**config.mk**
```make
export PLATFORM = ihp-sg13g2
export DESIGN_NAME = dec_stage_pipe_flat
export DESIGN_NICKNAME = d
export VERILOG_FILES = /design/src/rtl/dec_stage_pipe_pkg.sv /design/src/rtl/dec_stage_pipe_if.sv /design/src/rtl/dec_stage_pipe_rf_bypass.sv /design/src/rtl/dec_stage_pipe.sv /design/src/flat_wrapper.sv
export SDC_FILE = /design/constraint.sdc
export NUM_CORES = 2
export LEC_CHECK = 0
export BUFFER_PORTS_ARGS = -buffer_cell sg13g2_buf_2
export CAP_MARGIN = 10
export CELL_PAD_IN_SITES_DETAIL_PLACEMENT = 0
export CELL_PAD_IN_SITES_GLOBAL_PLACEMENT = 2
export CORE_ASPECT_RATIO = 0.8
export CORE_MARGIN = 20
export CORE_UTILIZATION = 45
export CTS_BUF_LIST = sg13g2_buf_16
export DETAILED_ROUTE_END_ITERATION = 8
export PLACE_DENSITY = 0.88
export SYNTH_ARGS = -nofsm -noshare
export SYNTH_HDL_FRONTEND = slang
export SYNTH_SLANG_ARGS = --single-unit
export TNS_END_PERCENT = 50
```
**constraint.sdc**
```tcl
create_clock -name Clk -period 4.35 [get_ports Clk]
set_input_delay 0.87 -clock Clk [delete_from_list [all_inputs] [get_ports Clk]]
set_output_delay 0.87 -clock Clk [all_outputs]
set_load 0.1 [all_outputs]
```
**src/rtl/dec_stage_pipe_pkg.sv**
```systemverilog
// Shared encodings for the decode stage: size codes, immediate select codes
// and instruction field positions.
package dec_stage_pipe_pkg;

  // Store / load size codes; 2'b11 behaves as a word.
  localparam logic [1:0] SZ_WORD = 2'b00;
  localparam logic [1:0] SZ_HALF = 2'b01;
  localparam logic [1:0] SZ_BYTE = 2'b10;

  // Immediate select codes; 2'b11 behaves as zero-extend.
  localparam logic [1:0] IMM_ZERO = 2'b00;
  localparam logic [1:0] IMM_SIGN = 2'b01;
  localparam logic [1:0] IMM_LUI  = 2'b10;

  // Instruction field layout (5-bit register fields, 16-bit immediate).
  localparam int FIELD_W = 5;
  localparam int RS_LSB  = 21;
  localparam int RT_LSB  = 16;
  localparam int RD_LSB  = 11;
  localparam int IMM_LSB = 0;
  localparam int IMM_W   = 16;

endpackage

```
**src/rtl/dec_stage_pipe_if.sv**
```systemverilog
// Decode-stage bus: fetch-side inputs, write-back port and the ID/EX outputs.
interface dec_stage_pipe_if #(
  parameter int DATA_W = 32,
  parameter int AW     = 5
);
  logic              In_Valid;
  logic [31:0]       Instr;
  logic              RF_B_sel;
  logic [1:0]        Imm_sel;
  logic [1:0]        St_size;
  logic              Stall;
  logic              Flush;
  logic              WB_WrEn;
  logic [AW-1:0]     WB_Addr;
  logic              WB_Sel;
  logic [DATA_W-1:0] ALU_out;
  logic [DATA_W-1:0] MEM_out;
  logic [1:0]        Ld_size;
  logic              Ld_signed;
  logic              Out_Valid;
  logic [DATA_W-1:0] Out_RF_A;
  logic [DATA_W-1:0] Out_RF_B;
  logic [DATA_W-1:0] Out_Immed;
  logic [AW-1:0]     Out_Wr_Addr;
  logic [1:0]        Out_St_size;

  modport master (
    output In_Valid, Instr, RF_B_sel, Imm_sel, St_size, Stall, Flush,
           WB_WrEn, WB_Addr, WB_Sel, ALU_out, MEM_out, Ld_size, Ld_signed,
    input  Out_Valid, Out_RF_A, Out_RF_B, Out_Immed, Out_Wr_Addr, Out_St_size
  );

  modport slave (
    input  In_Valid, Instr, RF_B_sel, Imm_sel, St_size, Stall, Flush,
           WB_WrEn, WB_Addr, WB_Sel, ALU_out, MEM_out, Ld_size, Ld_signed,
    output Out_Valid, Out_RF_A, Out_RF_B, Out_Immed, Out_Wr_Addr, Out_St_size
  );
endinterface

```
**src/rtl/dec_stage_pipe_rf_bypass.sv**
```systemverilog
// Register file: two combinational read ports, one write port, r0 hard-wired
// to zero, and write-through bypass so a same-cycle write is seen by readers.
module dec_stage_pipe_rf_bypass #(
  parameter int DATA_W  = 32,
  parameter int REG_CNT = 32,
  localparam int AW     = $clog2(REG_CNT)
) (
  input  logic              clk,
  input  logic              rst,
  input  logic              we,
  input  logic [AW-1:0]     wa,
  input  logic [DATA_W-1:0] wd,
  input  logic [AW-1:0]     ra_a,
  input  logic [AW-1:0]     ra_b,
  output logic [DATA_W-1:0] rd_a,
  output logic [DATA_W-1:0] rd_b
);
  logic [DATA_W-1:0] mem [REG_CNT];
  logic              wr_hit;

  // Writes to r0 are dropped here so every consumer sees the same rule.
  assign wr_hit = we && (wa != '0);

  // Storage update: reset clears every entry and wins over a pending write.
  always_ff @(posedge clk) begin
    if (rst) begin
      for (int i = 0; i < REG_CNT; i++) mem[i] <= '0;
    end else if (wr_hit) begin
      mem[wa] <= wd;
    end
  end

  // One identical read path per port: r0 first, then bypass, then storage.
  for (genvar gi = 0; gi < 2; gi++) begin : g_rd
    logic [AW-1:0]     addr;
    logic [DATA_W-1:0] val;
    assign addr = (gi == 0) ? ra_a : ra_b;
    assign val  = (addr == '0)                 ? '0 :
                  (wr_hit && (wa == addr))      ? wd :
                                                  mem[addr];
  end

  assign rd_a = g_rd[0].val;
  assign rd_b = g_rd[1].val;

endmodule

```
**src/rtl/dec_stage_pipe.sv**
```systemverilog
// Decode stage: register read with bypass, immediate generation, store lane
// replication and load extension for write-back, behind a registered ID/EX
// boundary with valid/stall/flush control and operand refresh while stalled.
module dec_stage_pipe
  import dec_stage_pipe_pkg::*;
#(
  parameter int DATA_W  = 32,
  parameter int REG_CNT = 32
) (
  input logic             Clk,
  input logic             Rst,
  dec_stage_pipe_if.slave bus
);
  localparam int AW = $clog2(REG_CNT);

  // Load extension of the write-back memory word.
  function automatic logic [DATA_W-1:0] ld_ext(input logic [DATA_W-1:0] m,
                                               input logic [1:0] sz,
                                               input logic sgn);
    logic [DATA_W-1:0] r;
    case (sz)
      SZ_BYTE: r = {{(DATA_W-8){sgn & m[7]}}, m[7:0]};
      SZ_HALF: r = {{(DATA_W-16){sgn & m[15]}}, m[15:0]};
      default: r = m;
    endcase
    return r;
  endfunction

  // Replicate the low byte/half across the full store bus.
  function automatic logic [DATA_W-1:0] replicate(input logic [DATA_W-1:0] b,
                                                  input logic [1:0] sz);
    logic [DATA_W-1:0] r;
    case (sz)
      SZ_BYTE: r = {(DATA_W/8){b[7:0]}};
      SZ_HALF: r = {(DATA_W/16){b[15:0]}};
      default: r = b;
    endcase
    return r;
  endfunction

  // lui is the sign-extended immediate shifted up by 16, which keeps the
  // imm[15] fill above bit 31 on wide datapaths.
  function automatic logic [DATA_W-1:0] imm_gen(input logic [15:0] imm,
                                                input logic [1:0] sel);
    logic [DATA_W-1:0] sx;
    logic [DATA_W-1:0] r;
    sx = {{(DATA_W-16){imm[15]}}, imm};
    case (sel)
      IMM_SIGN: r = sx;
      IMM_LUI:  r = sx << 16;
      default:  r = {{(DATA_W-16){1'b0}}, imm};
    endcase
    return r;
  endfunction

  logic [FIELD_W-1:0] rs_field, rt_field, rd_field;
  logic [IMM_W-1:0]   imm;
  logic [AW-1:0]      rs_addr, rt_addr, rb_addr;
  logic [DATA_W-1:0]  wb_data, rf_a, rf_b;
  logic               wb_we;
  logic               hit_rs, hit_rb;
  wire                unused_bits = ^{bus.Instr[31:26], rs_field, rt_field, rd_field};

  logic              valid_reg;
  logic [DATA_W-1:0] rf_a_reg, rf_b_reg, immed_reg;
  logic [AW-1:0]     wr_addr_reg, rs_reg, rb_reg;
  logic [1:0]        st_size_reg;

  assign rs_field = bus.Instr[RS_LSB +: FIELD_W];
  assign rt_field = bus.Instr[RT_LSB +: FIELD_W];
  assign rd_field = bus.Instr[RD_LSB +: FIELD_W];
  assign imm      = bus.Instr[IMM_LSB +: IMM_W];
  assign rs_addr  = rs_field[AW-1:0];
  assign rt_addr  = rt_field[AW-1:0];
  assign rb_addr  = bus.RF_B_sel ? rt_addr : rd_field[AW-1:0];

  assign wb_data  = bus.WB_Sel ? ld_ext(bus.MEM_out, bus.Ld_size, bus.Ld_signed)
                               : bus.ALU_out;
  assign wb_we    = bus.WB_WrEn && (bus.WB_Addr != '0);
  assign hit_rs   = wb_we && (bus.WB_Addr == rs_reg);
  assign hit_rb   = wb_we && (bus.WB_Addr == rb_reg);

  dec_stage_pipe_rf_bypass #(
    .DATA_W  (DATA_W),
    .REG_CNT (REG_CNT)
  ) u_rf (
    .clk  (Clk),
    .rst  (Rst),
    .we   (bus.WB_WrEn),
    .wa   (bus.WB_Addr),
    .wd   (wb_data),
    .ra_a (rs_addr),
    .ra_b (rb_addr),
    .rd_a (rf_a),
    .rd_b (rf_b)
  );

  // ID/EX register: reset > flush > stall (with operand refresh) > load.
  always_ff @(posedge Clk) begin
    if (Rst) begin
      valid_reg   <= 1'b0;
      rf_a_reg    <= '0;
      rf_b_reg    <= '0;
      immed_reg   <= '0;
      wr_addr_reg <= '0;
      st_size_reg <= '0;
      rs_reg      <= '0;
      rb_reg      <= '0;
    end else if (bus.Flush) begin
      valid_reg <= 1'b0;
    end else if (bus.Stall) begin
      if (hit_rs) rf_a_reg <= wb_data;
      if (hit_rb) rf_b_reg <= replicate(wb_data, st_size_reg);
    end else begin
      valid_reg   <= bus.In_Valid;
      rf_a_reg    <= rf_a;
      rf_b_reg    <= replicate(rf_b, bus.St_size);
      immed_reg   <= imm_gen(imm, bus.Imm_sel);
      wr_addr_reg <= rt_addr;
      st_size_reg <= bus.St_size;
      rs_reg      <= rs_addr;
      rb_reg      <= rb_addr;
    end
  end

  assign bus.Out_Valid   = valid_reg;
  assign bus.Out_RF_A    = rf_a_reg;
  assign bus.Out_RF_B    = rf_b_reg;
  assign bus.Out_Immed   = immed_reg;
  assign bus.Out_Wr_Addr = wr_addr_reg;
  assign bus.Out_St_size = st_size_reg;

endmodule
```
**src/flat_wrapper.sv**
```systemverilog
// flat-port wrapper written by rule: the top's interface ports become plain ports
module dec_stage_pipe_flat import dec_stage_pipe_pkg::*;
#(
  parameter int DATA_W  = 32,
  parameter int REG_CNT = 32
)
  (Clk, Rst, bus_In_Valid, bus_Instr, bus_RF_B_sel, bus_Imm_sel, bus_St_size, bus_Stall, bus_Flush, bus_WB_WrEn, bus_WB_Addr, bus_WB_Sel, bus_ALU_out, bus_MEM_out, bus_Ld_size, bus_Ld_signed, bus_Out_Valid, bus_Out_RF_A, bus_Out_RF_B, bus_Out_Immed, bus_Out_Wr_Addr, bus_Out_St_size);
  dec_stage_pipe_if #(.DATA_W(DATA_W)) bus_i ();
  input logic Clk;
  input logic Rst;
  input wire logic [$bits(bus_i.In_Valid)-1:0] bus_In_Valid;
  input wire logic [$bits(bus_i.Instr)-1:0] bus_Instr;
  input wire logic [$bits(bus_i.RF_B_sel)-1:0] bus_RF_B_sel;
  input wire logic [$bits(bus_i.Imm_sel)-1:0] bus_Imm_sel;
  input wire logic [$bits(bus_i.St_size)-1:0] bus_St_size;
  input wire logic [$bits(bus_i.Stall)-1:0] bus_Stall;
  input wire logic [$bits(bus_i.Flush)-1:0] bus_Flush;
  input wire logic [$bits(bus_i.WB_WrEn)-1:0] bus_WB_WrEn;
  input wire logic [$bits(bus_i.WB_Addr)-1:0] bus_WB_Addr;
  input wire logic [$bits(bus_i.WB_Sel)-1:0] bus_WB_Sel;
  input wire logic [$bits(bus_i.ALU_out)-1:0] bus_ALU_out;
  input wire logic [$bits(bus_i.MEM_out)-1:0] bus_MEM_out;
  input wire logic [$bits(bus_i.Ld_size)-1:0] bus_Ld_size;
  input wire logic [$bits(bus_i.Ld_signed)-1:0] bus_Ld_signed;
  output wire logic [$bits(bus_i.Out_Valid)-1:0] bus_Out_Valid;
  output wire logic [$bits(bus_i.Out_RF_A)-1:0] bus_Out_RF_A;
  output wire logic [$bits(bus_i.Out_RF_B)-1:0] bus_Out_RF_B;
  output wire logic [$bits(bus_i.Out_Immed)-1:0] bus_Out_Immed;
  output wire logic [$bits(bus_i.Out_Wr_Addr)-1:0] bus_Out_Wr_Addr;
  output wire logic [$bits(bus_i.Out_St_size)-1:0] bus_Out_St_size;
  assign bus_i.In_Valid = bus_In_Valid;
  assign bus_i.Instr = bus_Instr;
  assign bus_i.RF_B_sel = bus_RF_B_sel;
  assign bus_i.Imm_sel = bus_Imm_sel;
  assign bus_i.St_size = bus_St_size;
  assign bus_i.Stall = bus_Stall;
  assign bus_i.Flush = bus_Flush;
  assign bus_i.WB_WrEn = bus_WB_WrEn;
  assign bus_i.WB_Addr = bus_WB_Addr;
  assign bus_i.WB_Sel = bus_WB_Sel;
  assign bus_i.ALU_out = bus_ALU_out;
  assign bus_i.MEM_out = bus_MEM_out;
  assign bus_i.Ld_size = bus_Ld_size;
  assign bus_i.Ld_signed = bus_Ld_signed;
  assign bus_Out_Valid = bus_i.Out_Valid;
  assign bus_Out_RF_A = bus_i.Out_RF_A;
  assign bus_Out_RF_B = bus_i.Out_RF_B;
  assign bus_Out_Immed = bus_i.Out_Immed;
  assign bus_Out_Wr_Addr = bus_i.Out_Wr_Addr;
  assign bus_Out_St_size = bus_i.Out_St_size;
  dec_stage_pipe #(.DATA_W(DATA_W), .REG_CNT(REG_CNT)) u_core (.Clk(Clk), .Rst(Rst), .bus(bus_i));
endmodule
```
; Word level (Yosys, flattened, before mapping)
; Memories as Yosys holds them, arrays and structs flattened.
; Cells that the tools add are included.
[classes]
mux = 22
n_reduce_logical = 13
n_eq_ne = 14
bitwise_logic = 4
[ops]
columns = op, n
row1 = 32-bit 2-to-1 mux, 10
row2 = 32-bit one-hot mux with 2 select lines, 4
row3 = 32-bit OR reduction, 1
row4 = 5-bit == test, 4
row5 = 5-bit zero test, 2
row6 = 5-bit 2-to-1 mux, 2
row7 = 2-bit by 1-bit == test with 1-bit output (second input constant), 4
row8 = 2-bit == test (second input constant), 4
row9 = 1-bit 2-to-1 mux, 6
row10 = 2-bit AND reduction, 3
row11 = 1-bit logical AND, 5
row12 = 5-bit nonzero test, 1
row13 = 2-bit by 1-bit != test with 1-bit output (second input constant), 2
row14 = 1-bit bitwise AND, 2
row15 = 1-bit inverter, 2
row16 = 2-bit OR reduction, 1
[totals]
ff_bits = 114
output_inout_bits = 104
elab_cells = 62
mem_bits_rw = 1024
mem_count = 1
[memory_table]
columns = memory, words, width, read_ports, rd_ports_with_merged_regs, write_ports, line
row1 = u_core.u_rf.mem, 32, 32, 2, 0, 32, dec_stage_pipe_rf_bypass.sv:18  ; logic [DATA_W-1:0] mem [REG_CNT];

; Depth between registers and ports, before layout
[depth]
depth_word = 7
ltp_mapped = 15
depth_no_buf = 9

; By module
; Synthesis repeated with hierarchy kept, for this count alone.
[hier_totals]
hier_cells = 7029
area_unflattened_um2 = 123409.6
[by_module_without_submodules]
columns = module, n_inst, seq_area_each_um2, area_each_um2, cells_per_inst
row1 = dec_stage_pipe_rf_bypass, 1, 48596.9, 110326.6, 6173
row2 = dec_stage_pipe, 1, 5584.7, 13083.0, 856

; Least setup slack after synthesis
; OpenSTA, ideal clock, no wires.
[synth_timing]
path_kind = input port to flip-flop
from = in bus_RF_B_sel
to = reg u_core.rf_b_reg[22], in the netlist u_core.bus.Out_RF_B[22]
setup_time_ns = 0.122
setup_slack_ns = 1.905
cell_stages = 13
arrival_time_ns = 2.322
t_required_ns = 4.228
path_buffers = 7
path_cell_list = buf_8 > buf_16 > mux2_2 > buf_16 > buf_8 > buf_8 > buf_8 > buf_4 > mux4_1 > a221oi_1 > a22oi_1 > a221oi_1 > nor2_1
[synth_between]
elab_chain_cells = 7
word_cells_on_any_way = 9
[synth_lines]
columns = item, line
row1 = start: declaration, flat_wrapper.sv:13  ; input wire logic [$bits(bus_i.RF_B_sel)-1:0] bus_RF_B_sel;
row2 = 5-bit 2-to-1 mux *, dec_stage_pipe.sv:75  ; assign rb_addr = bus.RF_B_sel ? rt_addr : rd_field[AW-1:0];
row3 = branches (longest 3 deep; another with memory read 32 x 32 bit), --
row4 = 32-bit 2-to-1 mux *, dec_stage_pipe_rf_bypass.sv:38  ; assign val = (addr == '0) ? '0 :
row5 = 32-bit one-hot mux with 2 select lines *, dec_stage_pipe.sv:33  ; case (sz)
row6 = 32-bit 2-to-1 mux *, dec_stage_pipe.sv:111  ; end else if (bus.Stall) begin
row7 = end signal: assignment, dec_stage_pipe.sv:113  ; if (hit_rb) rf_b_reg <= replicate(wb_data, st_size_reg);
row8 = end signal: assignment, dec_stage_pipe.sv:117  ; rf_b_reg <= replicate(rf_b, bus.St_size);
row9 = end: declaration, dec_stage_pipe.sv:65  ; logic [DATA_W-1:0] rf_a_reg, rf_b_reg, immed_reg;
; Mark *: on every way between the ends.
; A chain may end at the register's enable or synchronous reset.

; Final worst setup path
[layout_timing]
from = in bus_RF_B_sel
to = reg u_core.rf_b_reg[31], in the netlist u_core.bus.Out_RF_B[31]
; The elaborated chain is that of the path after synthesis.

==> results.txt <==
Status: finished with violations
Failing checks: fanout limit
Post-synth top area share: 0.472
Global route overflow: 0
MaxCap Viol Count: 0
Commonest non-fill, non-tap cells in the layout: o21ai_1 (1228), dfrbpq_1 (1106), tiehi (1106)
Compound-cell area share of the yosys netlist: 0.138
Reg2reg path depth: 10
Sequential power share: 0.527
Clock Latency Late Sink: 0.44 ns
Count of different cell masters after synthesis: 39
Slowest stage delay, CP: 0.68 ns
Initial antenna violation count: 0
Yosys warnings: 1
Peak VDD IR: 0.00435 V
IO Count: 220
Synthesized instance count: 6153
Die height: 492 um
First-pass GRT wire length: 466000 um
CTS sink cnt: 1106
Via count: 55100
Htree depth: 5
CTS tree: built
Hold-fix buffers, CTS: 0
Synth Cell Area: 0.115 mm^2
Crit-path slowest cell: o21ai_1
Max clock buf depth: 4
Final period utilization: 0.808
Largest family of logic cells by synthesized area: multiplexers
Fin. Hold Viols: 0
Layout cell share with drive strength beyond 1: 0.0674
R2R setup slack: 2.24 ns
Slew HR: 0.507
N_taps: 0
ANT nets after route: 0
Total core area: 0.252 mm^2
Critical R2R Launch: u_core.rb_reg[0]
Final Non-Filler Cells: 7913
Root buffer cell: buf_16
Crit Path Class: in2reg
Final Skew: 0.0211 ns
Clk pwr share: 0.381
Sw Ratio: 0.189
GR Util All Layers: 0.139
Vias per cell: 6.97
Switching pwr: 5.01 mW
Commonest non-fill, non-tap cell in the layout: o21ai_1
Tmin final: 3.52 ns
CP dominant cell by count: buf_1
Largest net degree at the start of global routing: 17
Peak Freq: 284 MHz
Simple-gate portion of the synthesized area: 0.139
Critical Path Sink Type: register
Port bufs: 213
Critical Path AT: 3.80 ns
Post CTS Setup Buffer Count: 0
Seq/Total Area, Yosys: 0.472
Origin of the worst min-delay path: u_core.bus.Out_RF_B[13]
Post-Place Cells: 7711
FF-to-FF End: u_core.bus.Out_RF_B[21]
Slew Viols, Final: 0
Primary FF master, synth: dfrbpq_1
GP Congestion: 0.541
Cell Pwr Density: 198 mW/mm^2
Row cnt: 118
Biggest register: u_core.u_rf.mem
Final nets: 8017
Drt first pass iters: 6
Total Wirelength: 331000 um
First DRT Iteration DRCs: 3552
Average cell area after synthesis: 18.6 um^2
WL/cell: 41.9 um
Final TNS setup: 0 ns
Internal Pwr Total: 21.5 mW
Hold Crit Class: reg2reg
Die area: 0.297 mm^2
Die W: 604 um
Crit Path Max Fanout: 8
Dpl hpwl: 262000 um
Worst hold endpoint: u_core.bus.Out_RF_B[13]
Worst-path cell chain: buf_2 -> buf_1 -> buf_1 -> buf_1 -> buf_1 -> o21ai_1 -> a22oi_1 -> and4_1 -> or4_1 -> o21ai_1 -> nand2_1 -> and3_1 -> a221oi_1
PostCTS Resize Cnt: 0
Largest area contributor in the synthesized netlist: dfrbpq_1
Worst-margin pin slew: 1.24 ns
LEAKAGE: 8090 nW
RSZ-0062 raised after global routing: false
CP required: 4.64 ns
WHS: 0.295 ns
Clock transition at the registers of the reported paths: 0.03 ns
TritonCTS Buffers: 188
Mux contribution to synthesized area: 0.178
Combinational share of power: 0.093
Layout area overhead: 16.9%
CP startpoint kind: input port
Final setup vio count: 0
Max-fanout violation count: 1
Worst Hold Path Cells: 2
Post-synthesis register bit count: 1106
Initial Util: 0.456
Cells taking the most area after synthesis: dfrbpq_1 (47%), mux4_1 (14%), o21ai_1 (9.7%), nand3_1 (8.2%), mux2_1 (3.9%)
XOR/XNOR Fraction of Synth Area: 0.00278
Largest register FFs: 992
# DRC: 0
Number of global-route vias before repair: 54300
==> logic make-up after synthesis <==
logic type / after synthesis
AND/OR/NAND/NOR: 1810
AO/OA/AOI/OAI: 1654
flip-flops: 1106
buffers and inverters: 894
multiplexers: 666
XOR/XNOR: 22
other: 1
==> final cells by class <==
type | count | area [um^2]
diodes | 2 | 10.9
tie cells | 1106 | 8030
clock buffers | 200 | 9070
flip-flops and latches | 1106 | 54200
repair buffers | 1282 | 9990
fillers | 13700 | 118000
inverters | 65 | 354
multi-input cells | 4152 | 52400
==> power groups by stage <==
stage / logic [mW] / clock network (mW) / registers (mW)
global placement: 2.39 / 0 / 14.1
floorplan: 1.58 / 0 / 14.2
global route: 2.60 / 10.5 / 14.0
detailed placement: 2.40 / 0 / 14.1
finish: 2.46 / 10.1 / 14.0
CTS: 2.41 / 10.1 / 14.0
==> synth_stat cells, types with 13 or more instances <==
| master | instances |
|---|---|
| dfrbpq_1 | 1106 |
| mux2_1 | 248 |
| nor2_1 | 215 |
| or2_1 | 36 |
| mux4_1 | 417 |
| a21o_1 | 37 |
| and2_1 | 32 |
| nand2_1 | 238 |
| nand3_1 | 1040 |
| buf_4 | 59 |
| nor3_1 | 45 |
| buf_2 | 214 |
| nand2b_1 | 79 |
| nor4_1 | 13 |
| xnor2_1 | 13 |
| buf_1 | 504 |
| nor2b_1 | 31 |
| a221oi_1 | 54 |
| o21ai_1 | 1228 |
| buf_8 | 49 |
| nand3b_1 | 20 |
| a22oi_1 | 190 |
| a21oi_1 | 144 |
| nand4_1 | 21 |
| inv_1 | 65 |
==> critical path, delay by kind of cell <==
family | cells | cell delay, ns
AOI/OAI and AO/OA | 4 | 1.56
buffers and inverters | 5 | 0.77
and+or+nand+nor | 4 | 0.58
==> metal layers <==
layer	vias to the layer above	GRT usage	routed length, um
Metal4	104	0.00430	15600
Metal5	-	0.00250	2650
Metal3	2036	0.257	167000
Metal2	26600	0.293	146000
Metal1	26400	-	-
==> metrics by stage <==
step	utilization	setup WS, ns	total power, mW	area [um^2]
after global placement	0.497	0.464	16.5	125000
after detailed placement	0.497	0.454	16.5	125000
after CTS	0.533	1.03	26.5	134000
after floorplan	-	1.91	15.8	123000
after global routing	0.533	0.788	27.1	134000
final	0.533	0.834	26.6	134000
==> worst max-delay path by stage <==
stage	to	slack, ns	start
6_report	u_core.bus.Out_RF_B[31]	0.83	bus_RF_B_sel
5_1_grt	u_core.bus.Out_RF_B[31]	0.79	bus_RF_B_sel
4_1_cts	u_core.bus.Out_RF_B[31]	1.03	bus_RF_B_sel
3_5_place_dp	u_core.bus.Out_RF_B[11]	0.45	bus_RF_B_sel
3_3_place_gp	u_core.bus.Out_RF_B[11]	0.46	bus_RF_B_sel
2_1_floorplan	u_core.bus.Out_RF_B[22]	1.91	bus_RF_B_sel
Power figures use the tool's default switching activity.
